File: config.mk
export PLATFORM = asap7
export DESIGN_NAME = rd_route_flat
export DESIGN_NICKNAME = d
export VERILOG_FILES = /design/src/rtl/rd_route_pkg.sv /design/src/rtl/rd_route_if.sv /design/src/rtl/rd_route_oq.sv /design/src/rtl/rd_route.sv /design/src/flat_wrapper.sv
export SDC_FILE = /design/constraint.sdc
export NUM_CORES = 1
export LEC_CHECK = 0
export ABC_AREA = 1
export BUFFER_PORTS_ARGS = -buffer_cell BUFx4_ASAP7_75t_R
export CAP_MARGIN = 20
export CORE_ASPECT_RATIO = 0.6
export CORE_MARGIN = 1.2
export CORE_UTILIZATION = 51
export CORNER = BC
export DETAILED_ROUTE_END_ITERATION = 12
export GPL_TIMING_DRIVEN = 0
export PLACE_DENSITY_LB_ADDON = 0.25
export SLEW_MARGIN = 20
export SYNTH_ARGS = -nofsm -noshare
export SYNTH_HDL_FRONTEND = slang
export SYNTH_HIERARCHICAL = 1
export SYNTH_MINIMUM_KEEP_SIZE = 0
export SYNTH_SLANG_ARGS = --single-unit
File: constraint.sdc
# times in ps, capacitances in fF
create_clock -name clk -period 400 [get_ports clk]
set_clock_uncertainty 5 [all_clocks]
set_input_delay 20 -clock clk [delete_from_list [all_inputs] [get_ports clk]]
set_output_delay 20 -clock clk [all_outputs]
set_load 0.5 [all_outputs]
File: src/rtl/rd_route_pkg.sv
// Shared definitions for the read router: format codes, info field layout, lane mask.
// No logic; pure constants and a helper function.
// info layout is {src, chan[2:0], fmt[1:0]} with fmt in the LSBs.
package rd_route_pkg;

   localparam logic [1:0] FMT_PASS = 2'b00;
   localparam logic [1:0] FMT_565  = 2'b01;
   localparam logic [1:0] FMT_GREY = 2'b10;

   localparam int INFO_FMT_LSB  = 0;
   localparam int INFO_FMT_W    = 2;
   localparam int INFO_CHAN_LSB = 2;
   localparam int INFO_CHAN_W   = 3;
   localparam int INFO_SRC_LSB  = 5;

   // chan=0 enables every lane; chan=k enables lanes 0..k-1.
   function automatic logic lane_enabled(input logic [INFO_CHAN_W-1:0] chan, input int lane);
      return (chan == '0) || (lane < int'(chan));
   endfunction

endpackage

File: src/rtl/rd_route_if.sv
// Bundle of the router's request, per-source address, per-source return and merged output buses.
// slave: the router's view (requests and returns in, addresses and merged data out).
// master: the surrounding system's view (mirror of slave).
interface rd_route_if #(
   parameter int NS = 2,
   parameter int DN = 8,
   parameter int DW = 8,
   parameter int AW = 13,
   parameter int SW = $clog2(NS)
);
   logic [SW+4:0]        info;
   logic [AW-1:0]        m_addr;
   logic                 m_addr_first, m_addr_last, m_addr_valid, m_addr_ready;
   logic [NS*AW-1:0]     s_addr;
   logic [NS-1:0]        s_addr_first, s_addr_last, s_addr_valid, s_addr_ready;
   logic [NS*DN*DW-1:0]  m_data;
   logic [NS-1:0]        m_data_first, m_data_last, m_data_valid, m_data_ready;
   logic [DN*DW-1:0]     s_data;
   logic                 s_data_first, s_data_last, s_data_valid, s_data_ready;

   modport slave (
      input  info, m_addr, m_addr_first, m_addr_last, m_addr_valid,
      output m_addr_ready,
      output s_addr, s_addr_first, s_addr_last, s_addr_valid,
      input  s_addr_ready,
      input  m_data, m_data_first, m_data_last, m_data_valid,
      output m_data_ready,
      output s_data, s_data_first, s_data_last, s_data_valid,
      input  s_data_ready
   );

   modport master (
      output info, m_addr, m_addr_first, m_addr_last, m_addr_valid,
      input  m_addr_ready,
      input  s_addr, s_addr_first, s_addr_last, s_addr_valid,
      output s_addr_ready,
      output m_data, m_data_first, m_data_last, m_data_valid,
      input  m_data_ready,
      input  s_data, s_data_first, s_data_last, s_data_valid,
      output s_data_ready
   );
endinterface

File: src/rtl/rd_route_oq.sv
// Order queue: synchronous FIFO of burst descriptors; head is combinational from storage.
// Ports: push/din write, pop advances head, full/empty from a registered occupancy count.
// Latency: a push becomes visible at head the following cycle; push to full / pop from empty ignored.
module rd_route_oq #(
   parameter int W = 6,
   parameter int D = 4,
   parameter int CW = $clog2(D + 1),
   parameter int PW = $clog2(D)
) (
   input  logic         clk,
   input  logic         rst,
   input  logic         push,
   input  logic         pop,
   input  logic [W-1:0] din,
   output logic [W-1:0] head,
   output logic         full,
   output logic         empty
);
   logic [W-1:0]  mem [D];
   logic [PW-1:0] wr_ptr, rd_ptr;
   logic [CW-1:0] count;
   logic          do_push, do_pop;

   assign full    = (count == CW'(D));
   assign empty   = (count == '0);
   assign do_push = push && !full;
   assign do_pop  = pop && !empty;
   assign head    = mem[rd_ptr];

   always_ff @(posedge clk) begin
      if (do_push) mem[wr_ptr] <= din;
   end

   // Pointers wrap naturally because D is a power of two.
   always_ff @(posedge clk) begin
      if (rst) begin
         wr_ptr <= '0;
         rd_ptr <= '0;
         count  <= '0;
      end else begin
         if (do_push) wr_ptr <= wr_ptr + 1'b1;
         if (do_pop)  rd_ptr <= rd_ptr + 1'b1;
         case ({do_push, do_pop})
            2'b10:   count <= count + 1'b1;
            2'b01:   count <= count - 1'b1;
            default: count <= count;
         endcase
      end
   end
endmodule

File: src/rtl/rd_route.sv
// Read router: steers request bursts to one of NS sources and merges returns back in issue order,
// applying format conversion and channel masking. Ports: clk, rst, bus (rd_route_if.slave).
// Latency 1 cycle on both paths (2-entry skid slices); non-head sources are stalled until their turn.
module rd_route
   import rd_route_pkg::*;
#(
   parameter int NS  = 2,
   parameter int DN  = 8,
   parameter int DW  = 8,
   parameter int AW  = 13,
   parameter int OQD = 4,
   parameter int SW  = $clog2(NS)
) (
   input  logic      clk,
   input  logic      rst,
   rd_route_if.slave bus
);
   localparam int LW = DN * DW;
   localparam int QW = SW + 5;
   localparam int AP = AW + 2;     // address slice payload {addr, first, last}
   localparam int DP = LW + 2;     // data slice payload {data, first, last}

   // Out-of-range source ids fold onto the last source.
   function automatic logic [SW-1:0] clip(input logic [SW-1:0] s);
      return (int'(s) >= NS) ? SW'(NS - 1) : s;
   endfunction

   // ---------------- request side ----------------
   logic [SW-1:0] burst_src, route_src;
   logic [NS-1:0] a_in_rdy;
   logic [AP-1:0] a_in_dat;
   logic          addr_rdy, a_fire;
   logic [QW-1:0] oq_head;
   logic          oq_full, oq_empty, oq_push, oq_pop;

   // First beats route on live info, later beats on the latched source.
   assign route_src = clip(bus.m_addr_first ? bus.info[INFO_SRC_LSB +: SW] : burst_src);
   // A first beat needs a queue slot; a pop in the same cycle does not free one early.
   assign addr_rdy  = !rst && a_in_rdy[route_src] && !(bus.m_addr_first && oq_full);
   assign a_fire    = bus.m_addr_valid && addr_rdy;
   assign oq_push   = a_fire && bus.m_addr_first;
   assign a_in_dat  = {bus.m_addr, bus.m_addr_first, bus.m_addr_last};
   assign bus.m_addr_ready = addr_rdy;

   always_ff @(posedge clk) begin
      if (rst)          burst_src <= '0;
      else if (oq_push) burst_src <= bus.info[INFO_SRC_LSB +: SW];
   end

   for (genvar i = 0; i < NS; i++) begin : g_src
      logic          in_vld, out_vld, skid_vld;
      logic [AP-1:0] out_dat, skid_dat;

      assign in_vld      = a_fire && (route_src == SW'(i));
      assign a_in_rdy[i] = !skid_vld;   // registered, so upstream never sees a downstream ready path

      always_ff @(posedge clk) begin
         if (rst) begin
            out_vld  <= 1'b0;
            skid_vld <= 1'b0;
            out_dat  <= '0;
            skid_dat <= '0;
         end else if (!out_vld || bus.s_addr_ready[i]) begin
            if (skid_vld) begin
               out_dat  <= skid_dat;
               out_vld  <= 1'b1;
               skid_vld <= 1'b0;
            end else begin
               out_dat  <= a_in_dat;
               out_vld  <= in_vld;
            end
         end else if (in_vld) begin
            skid_dat <= a_in_dat;
            skid_vld <= 1'b1;
         end
      end

      assign bus.s_addr[i*AW +: AW] = out_dat[AP-1:2];
      assign bus.s_addr_first[i]    = out_dat[1];
      assign bus.s_addr_last[i]     = out_dat[0];
      assign bus.s_addr_valid[i]    = out_vld;
   end

   rd_route_oq #(.W(QW), .D(OQD)) u_oq (
      .clk   (clk),
      .rst   (rst),
      .push  (oq_push),
      .pop   (oq_pop),
      .din   (bus.info),
      .head  (oq_head),
      .full  (oq_full),
      .empty (oq_empty)
   );

   // ---------------- return side ----------------
   logic [SW-1:0] hsrc;
   logic [2:0]    hchan;
   logic [1:0]    hfmt;
   logic [LW-1:0] sel_dat, conv, masked;
   logic          sel_vld, sel_first, sel_last, d_take, d_fire;
   logic          d_out_vld, d_skid_vld;
   logic [DP-1:0] d_out_dat, d_skid_dat, d_in_dat;

   assign hsrc      = clip(oq_head[INFO_SRC_LSB +: SW]);
   assign hchan     = oq_head[INFO_CHAN_LSB +: INFO_CHAN_W];
   assign hfmt      = oq_head[INFO_FMT_LSB +: INFO_FMT_W];
   assign sel_dat   = bus.m_data[int'(hsrc)*LW +: LW];
   assign sel_first = bus.m_data_first[hsrc];
   assign sel_last  = bus.m_data_last[hsrc];
   assign sel_vld   = bus.m_data_valid[hsrc];

   // Only the head source ever sees ready; everything else waits its turn.
   assign d_take           = !rst && !oq_empty && !d_skid_vld;
   assign d_fire           = d_take && sel_vld;
   assign oq_pop           = d_fire && sel_last;
   assign bus.m_data_ready = d_take ? (NS'(1) << hsrc) : '0;

   always_comb begin
      conv = '0;
      case (hfmt)
         FMT_565: begin
            conv[2*DW +: 8] = {sel_dat[15:11], 3'b000};
            conv[DW +: 8]   = {sel_dat[10:5], 2'b00};
            conv[7:0]       = {sel_dat[4:0], 3'b000};
         end
         FMT_GREY: begin
            for (int l = 0; l < 3; l++) conv[l*DW +: DW] = sel_dat[DW-1:0];
         end
         FMT_PASS: conv = sel_dat;
         default:  conv = sel_dat;
      endcase
      masked = conv;
      for (int l = 0; l < DN; l++) begin
         if (!lane_enabled(hchan, l)) masked[l*DW +: DW] = '0;
      end
   end

   assign d_in_dat = {masked, sel_first, sel_last};

   always_ff @(posedge clk) begin
      if (rst) begin
         d_out_vld  <= 1'b0;
         d_skid_vld <= 1'b0;
         d_out_dat  <= '0;
         d_skid_dat <= '0;
      end else if (!d_out_vld || bus.s_data_ready) begin
         if (d_skid_vld) begin
            d_out_dat  <= d_skid_dat;
            d_out_vld  <= 1'b1;
            d_skid_vld <= 1'b0;
         end else begin
            d_out_dat  <= d_in_dat;
            d_out_vld  <= d_fire;
         end
      end else if (d_fire) begin
         d_skid_dat <= d_in_dat;
         d_skid_vld <= 1'b1;
      end
   end

   assign bus.s_data       = d_out_dat[DP-1:2];
   assign bus.s_data_first = d_out_dat[1];
   assign bus.s_data_last  = d_out_dat[0];
   assign bus.s_data_valid = d_out_vld;
endmodule

File: src/flat_wrapper.sv
// flat-port wrapper written by rule: the top's interface ports become plain ports
module rd_route_flat import rd_route_pkg::*;
#(
   parameter int NS  = 2,
   parameter int DN  = 8,
   parameter int DW  = 8,
   parameter int AW  = 13,
   parameter int OQD = 4,
   parameter int SW  = $clog2(NS)
)
  (clk, rst, bus_info, bus_m_addr, bus_m_addr_first, bus_m_addr_last, bus_m_addr_valid, bus_m_addr_ready, bus_s_addr, bus_s_addr_first, bus_s_addr_last, bus_s_addr_valid, bus_s_addr_ready, bus_m_data, bus_m_data_first, bus_m_data_last, bus_m_data_valid, bus_m_data_ready, bus_s_data, bus_s_data_first, bus_s_data_last, bus_s_data_valid, bus_s_data_ready);
  rd_route_if #(.NS(NS), .DN(DN), .DW(DW), .AW(AW), .SW(SW)) bus_i ();
  input  logic clk;
  input  logic rst;
  input wire logic [$bits(bus_i.info)-1:0] bus_info;
  input wire logic [$bits(bus_i.m_addr)-1:0] bus_m_addr;
  input wire logic [$bits(bus_i.m_addr_first)-1:0] bus_m_addr_first;
  input wire logic [$bits(bus_i.m_addr_last)-1:0] bus_m_addr_last;
  input wire logic [$bits(bus_i.m_addr_valid)-1:0] bus_m_addr_valid;
  output wire logic [$bits(bus_i.m_addr_ready)-1:0] bus_m_addr_ready;
  output wire logic [$bits(bus_i.s_addr)-1:0] bus_s_addr;
  output wire logic [$bits(bus_i.s_addr_first)-1:0] bus_s_addr_first;
  output wire logic [$bits(bus_i.s_addr_last)-1:0] bus_s_addr_last;
  output wire logic [$bits(bus_i.s_addr_valid)-1:0] bus_s_addr_valid;
  input wire logic [$bits(bus_i.s_addr_ready)-1:0] bus_s_addr_ready;
  input wire logic [$bits(bus_i.m_data)-1:0] bus_m_data;
  input wire logic [$bits(bus_i.m_data_first)-1:0] bus_m_data_first;
  input wire logic [$bits(bus_i.m_data_last)-1:0] bus_m_data_last;
  input wire logic [$bits(bus_i.m_data_valid)-1:0] bus_m_data_valid;
  output wire logic [$bits(bus_i.m_data_ready)-1:0] bus_m_data_ready;
  output wire logic [$bits(bus_i.s_data)-1:0] bus_s_data;
  output wire logic [$bits(bus_i.s_data_first)-1:0] bus_s_data_first;
  output wire logic [$bits(bus_i.s_data_last)-1:0] bus_s_data_last;
  output wire logic [$bits(bus_i.s_data_valid)-1:0] bus_s_data_valid;
  input wire logic [$bits(bus_i.s_data_ready)-1:0] bus_s_data_ready;
  assign bus_i.info = bus_info;
  assign bus_i.m_addr = bus_m_addr;
  assign bus_i.m_addr_first = bus_m_addr_first;
  assign bus_i.m_addr_last = bus_m_addr_last;
  assign bus_i.m_addr_valid = bus_m_addr_valid;
  assign bus_m_addr_ready = bus_i.m_addr_ready;
  assign bus_s_addr = bus_i.s_addr;
  assign bus_s_addr_first = bus_i.s_addr_first;
  assign bus_s_addr_last = bus_i.s_addr_last;
  assign bus_s_addr_valid = bus_i.s_addr_valid;
  assign bus_i.s_addr_ready = bus_s_addr_ready;
  assign bus_i.m_data = bus_m_data;
  assign bus_i.m_data_first = bus_m_data_first;
  assign bus_i.m_data_last = bus_m_data_last;
  assign bus_i.m_data_valid = bus_m_data_valid;
  assign bus_m_data_ready = bus_i.m_data_ready;
  assign bus_s_data = bus_i.s_data;
  assign bus_s_data_first = bus_i.s_data_first;
  assign bus_s_data_last = bus_i.s_data_last;
  assign bus_s_data_valid = bus_i.s_data_valid;
  assign bus_i.s_data_ready = bus_s_data_ready;
  rd_route #(.NS(NS), .DN(DN), .DW(DW), .AW(AW), .OQD(OQD), .SW(SW)) u_core (.clk(clk), .rst(rst), .bus(bus_i));
endmodule
==> run_results.csv <==
group,metric,value,unit
synthesis,yosysMostFrequentCell,"AO21x1",
synthesis,ys_types,27,
pwr,ir_drop,3.67,mV
timing,setup_viol,0,
floorplan,die_x,26.7,µm
clocking,cts_tree,"done",
floorplan,start_util,52.2,%
critical_path,crit_top_cell,"BUFx2",
clocking,clock-root-buffer,"BUFx8",
timing,period_share,91.4,%
place,place_hpwl,3720,µm
synthesis,ys_ff_latch,232,
timing,finalSetupTns,0,ps
critical_path,slowest_stage,"DFFHQNx1",
min_path,holdCritPathClass,"in2reg",
place,port_buffers,262,
pwr,p_sw_share,30.4,%
floorplan,io_pins,263,
timing,maxSlewHeadroom,78.8,%
synthesis,synth_top_cells_by_count,"AO21x1 (282), DFFHQNx1 (232), INVx1 (183)",
status,status,"complete, no violations",
finish,nets,2023,
timing,max_freq,2.74,GHz
synthesis,synth.top_cell.area_share,37.3,%
floorplan,row_count,53,
pwr,power_density,11000,nW/µm²
finish,final_cells,1974,
critical_path,path_cells,"INVx1 -> BUFx2 -> AO21x1 -> AO21x1 -> NAND2x1 -> BUFx2 -> BUFx2 -> AND2x2 -> AOI21x1 -> NOR2x1 -> OAI21x1 -> XOR2x2 -> XOR2x2 -> NOR2x1 -> BUFx2",
pwr,seq_power_share,41.0,%
critical_path,cpPeakStageDelay,48,ps
clocking,clk_pin_slew,17,ps
drt,wl_per_cell,2.36,µm
synthesis,ys_seq_area_share,37.3,%
critical_path,crit_arrival,421,ps
drt,wl_m3,1990,µm
min_path,min_from,"bus_s_addr_ready[0]",
pwr,p_leak,142,nW
drt,drcViolationCount,0,
synthesis,postSynthCellCount,1483,
global_route,first_global_vias,13600,
finish,drive_above_1_share,33.8,%
synthesis,netlist_area,181,µm²
critical_path,cpLargestDelayFamily,"buffers and inverters",
clocking,cts_buffer_depth,3,
drt,wirelength,4650,µm
clocking,clock-sinks,232,
timing,worst_pin_slew,67.7,ps
pwr,pwr-share-comb,31.6,%
finish,fillers,1860,
clocking,cts_htree_levels,1,
drt,wl_m2,1820,µm
timing,rsz0062_at_grt,"false",
clocking,numCtsBuffers,13,
finish,diodes,0,
critical_path,cp_max_fo,10,
floorplan,die_y,17.0,µm
pwr,power_switching,0.748,mW
global_route,grt_pass1_wl,7040,µm
global_route,grt_remaining_overflow,0,
global_route,grtUsageTotal,12.2,%
timing,fin_crit,366,ps
timing,maxSlewViolCount,0,
global_route,grt_max_degree,27,
synthesis,synth_flop_cell,"DFFHQNx1",
pwr,clockPowerShare,27.4,%
clocking,clkLatencyLatePin,64,ps
drt,vias_per_cell,7.30,
synthesis,synth_fp_nets,1644,
drt,dr.pass1.iters,4,
synthesis,synthTopCellsByArea,"DFFHQNx1 (37%), AO21x1 (14%), AOI21x1 (10%)",
critical_path,crit_path_end_kind,"register",
critical_path,worst-path-buf-inv,5,
synthesis,avgSynthCellArea,0.122,µm²
synthesis,synth_warnings,34,
finish,syn2layout_area_growth,23.5,%
critical_path,worst-r2r-setup-slack,34,ps
place,globalplace.congestion,0.596,
critical_path,cp-start-kind,"register",
critical_path,critPathKind,"reg2reg",
drt,drtIter0Drc,214,
flow_run,max-cap-violations,0,
finish,multi_input_area,96.9,µm²
floorplan,core,347,µm²
floorplan,die_area,455,µm²
finish,register_area,67.7,µm²
synthesis,yosysTopAreaCell,"DFFHQNx1",
clocking,postCtsSetupBuffers,0,
drt,vias,14400,
place,placed_cells,1851,
pwr,finalPower,2.46,mW
pwr,p_int,1.71,mW
drt,ant_nets,0,
synthesis,async_flop_share,0,%
critical_path,crit_required,455,ps
timing,hold_viol_final,0,
drt,route.m4.wl,628,µm
[tightest hold or removal path, cell delays in order]
cell and delay, ps:
BUFx2 11, BUFx4 17, NOR2x1 12, AO21x1 15, AOI21x1 6
[power by group through the flow]
stage	Sequential [mW]	Combinational, mW	Clock, mW
final	1.01	0.777	0.674
after global routing	1.01	0.813	0.699
after CTS	1.01	0.779	0.675
after detailed placement	1.04	0.752	0
after global placement	1.04	0.746	0
after floorplan	1.04	0.528	0
[cell type report]
| class | instances | area share [%] |
|---|---|---|
| Buffer | 108 | 3.84 |
| Inverter | 185 | 3.63 |
| Timing Repair Buffer | 364 | 15.3 |
| Sequential cell | 232 | 30.2 |
| Clock inverter | 1 | 0.0326 |
| Clock buffer | 20 | 2.33 |
| Multi-Input combinational cell | 958 | 43.3 |
| Tap cell | 106 | 1.38 |
[metrics by stage]
| step | setup WS [ps] | util, % | instance area [µm²] | hold WS (ps) |
|---|---|---|---|---|
| 6_report | 34.5 | 64.5 | 224 | 0.728 |
| 5_1_grt | 20.7 | 64.5 | 224 | 0.0171 |
| 4_1_cts | 31.5 | 64.4 | 224 | 0.0171 |
| 3_5_place_dp | 40.9 | 60.8 | 211 | 29.9 |
| 3_3_place_gp | 39.4 | 60.8 | 211 | 29.7 |
| 2_1_floorplan | 86.6 | - | 181 | 11.3 |
[metal layers]
layer / track usage (%) / share of wire (%)
M7: 0 / 0
M2: 30.5 / 39
M5: 2.56 / 4.6
M3: 22.2 / 43
M4: 4.26 / 13
M6: 0 / 0.043
[flip-flops by register name, summed over array words and instances, names as in the netlist, named ones only]
| signal | count |
|---|---|
| u_core/g_src.skid_vld | 2 |
| u_core/bus.s_data_valid | 1 |
| u_core/u_oq/rd_ptr | 2 |
| u_core/g_src.skid_dat | 30 |
| u_core/u_oq/count | 3 |
| u_core/u_oq/wr_ptr | 2 |
| u_core/d_skid_vld | 1 |
| u_core/d_skid_dat | 66 |
| u_core/burst_src | 1 |
| u_core/d_out_dat | 66 |
| u_core/u_oq/mem | 24 |
| u_core/g_src.out_dat | 30 |
| u_core/g_src.out_vld | 2 |
[cells in the final DEF (no fill, tap or decap), drive strengths merged]
| master | count |
|---|---|
| AND2 | 72 |
| AND3 | 13 |
| AND4 | 1 |
| AO21 | 282 |
| AO32 | 9 |
| AOI21 | 155 |
| AOI211 | 5 |
| AOI22 | 1 |
| BUF | 492 |
| DFFHQN | 232 |
| INV | 186 |
| NAND2 | 135 |
| NAND3 | 35 |
| NOR2 | 80 |
| NOR3 | 2 |
| OA21 | 51 |
| OAI21 | 102 |
| OAI22 | 9 |
| OR2 | 2 |
| OR3 | 1 |
| XOR2 | 3 |
[what timing repair did]
action | in CTS | in global routing
setup endpoints to repair | 0 | 0
gates resized for setup | 0 | 0
hold buffers | 99 | 3
endpoints found under the hold margin | 136 | 3
[cell families after synthesis]
kind of cell	share of synthesized area (%)
compound gates	34.9
xor+xnor	0.265
buf+inv	9.23
flops	37.3
simple gates	18.3
[path summary, 6_finish.rpt]
| kind | end | cells after the start |
|---|---|---|
| min | u_core/g_src[0].out_dat[14] | 5 |
| min reg2reg | u_core/d_out_dat[7] | 1 |
| max reg2reg | u_core/u_oq/count[0] | 15 |
| max | u_core/u_oq/count[0] | 15 |
Power figures use the tool's default switching activity.
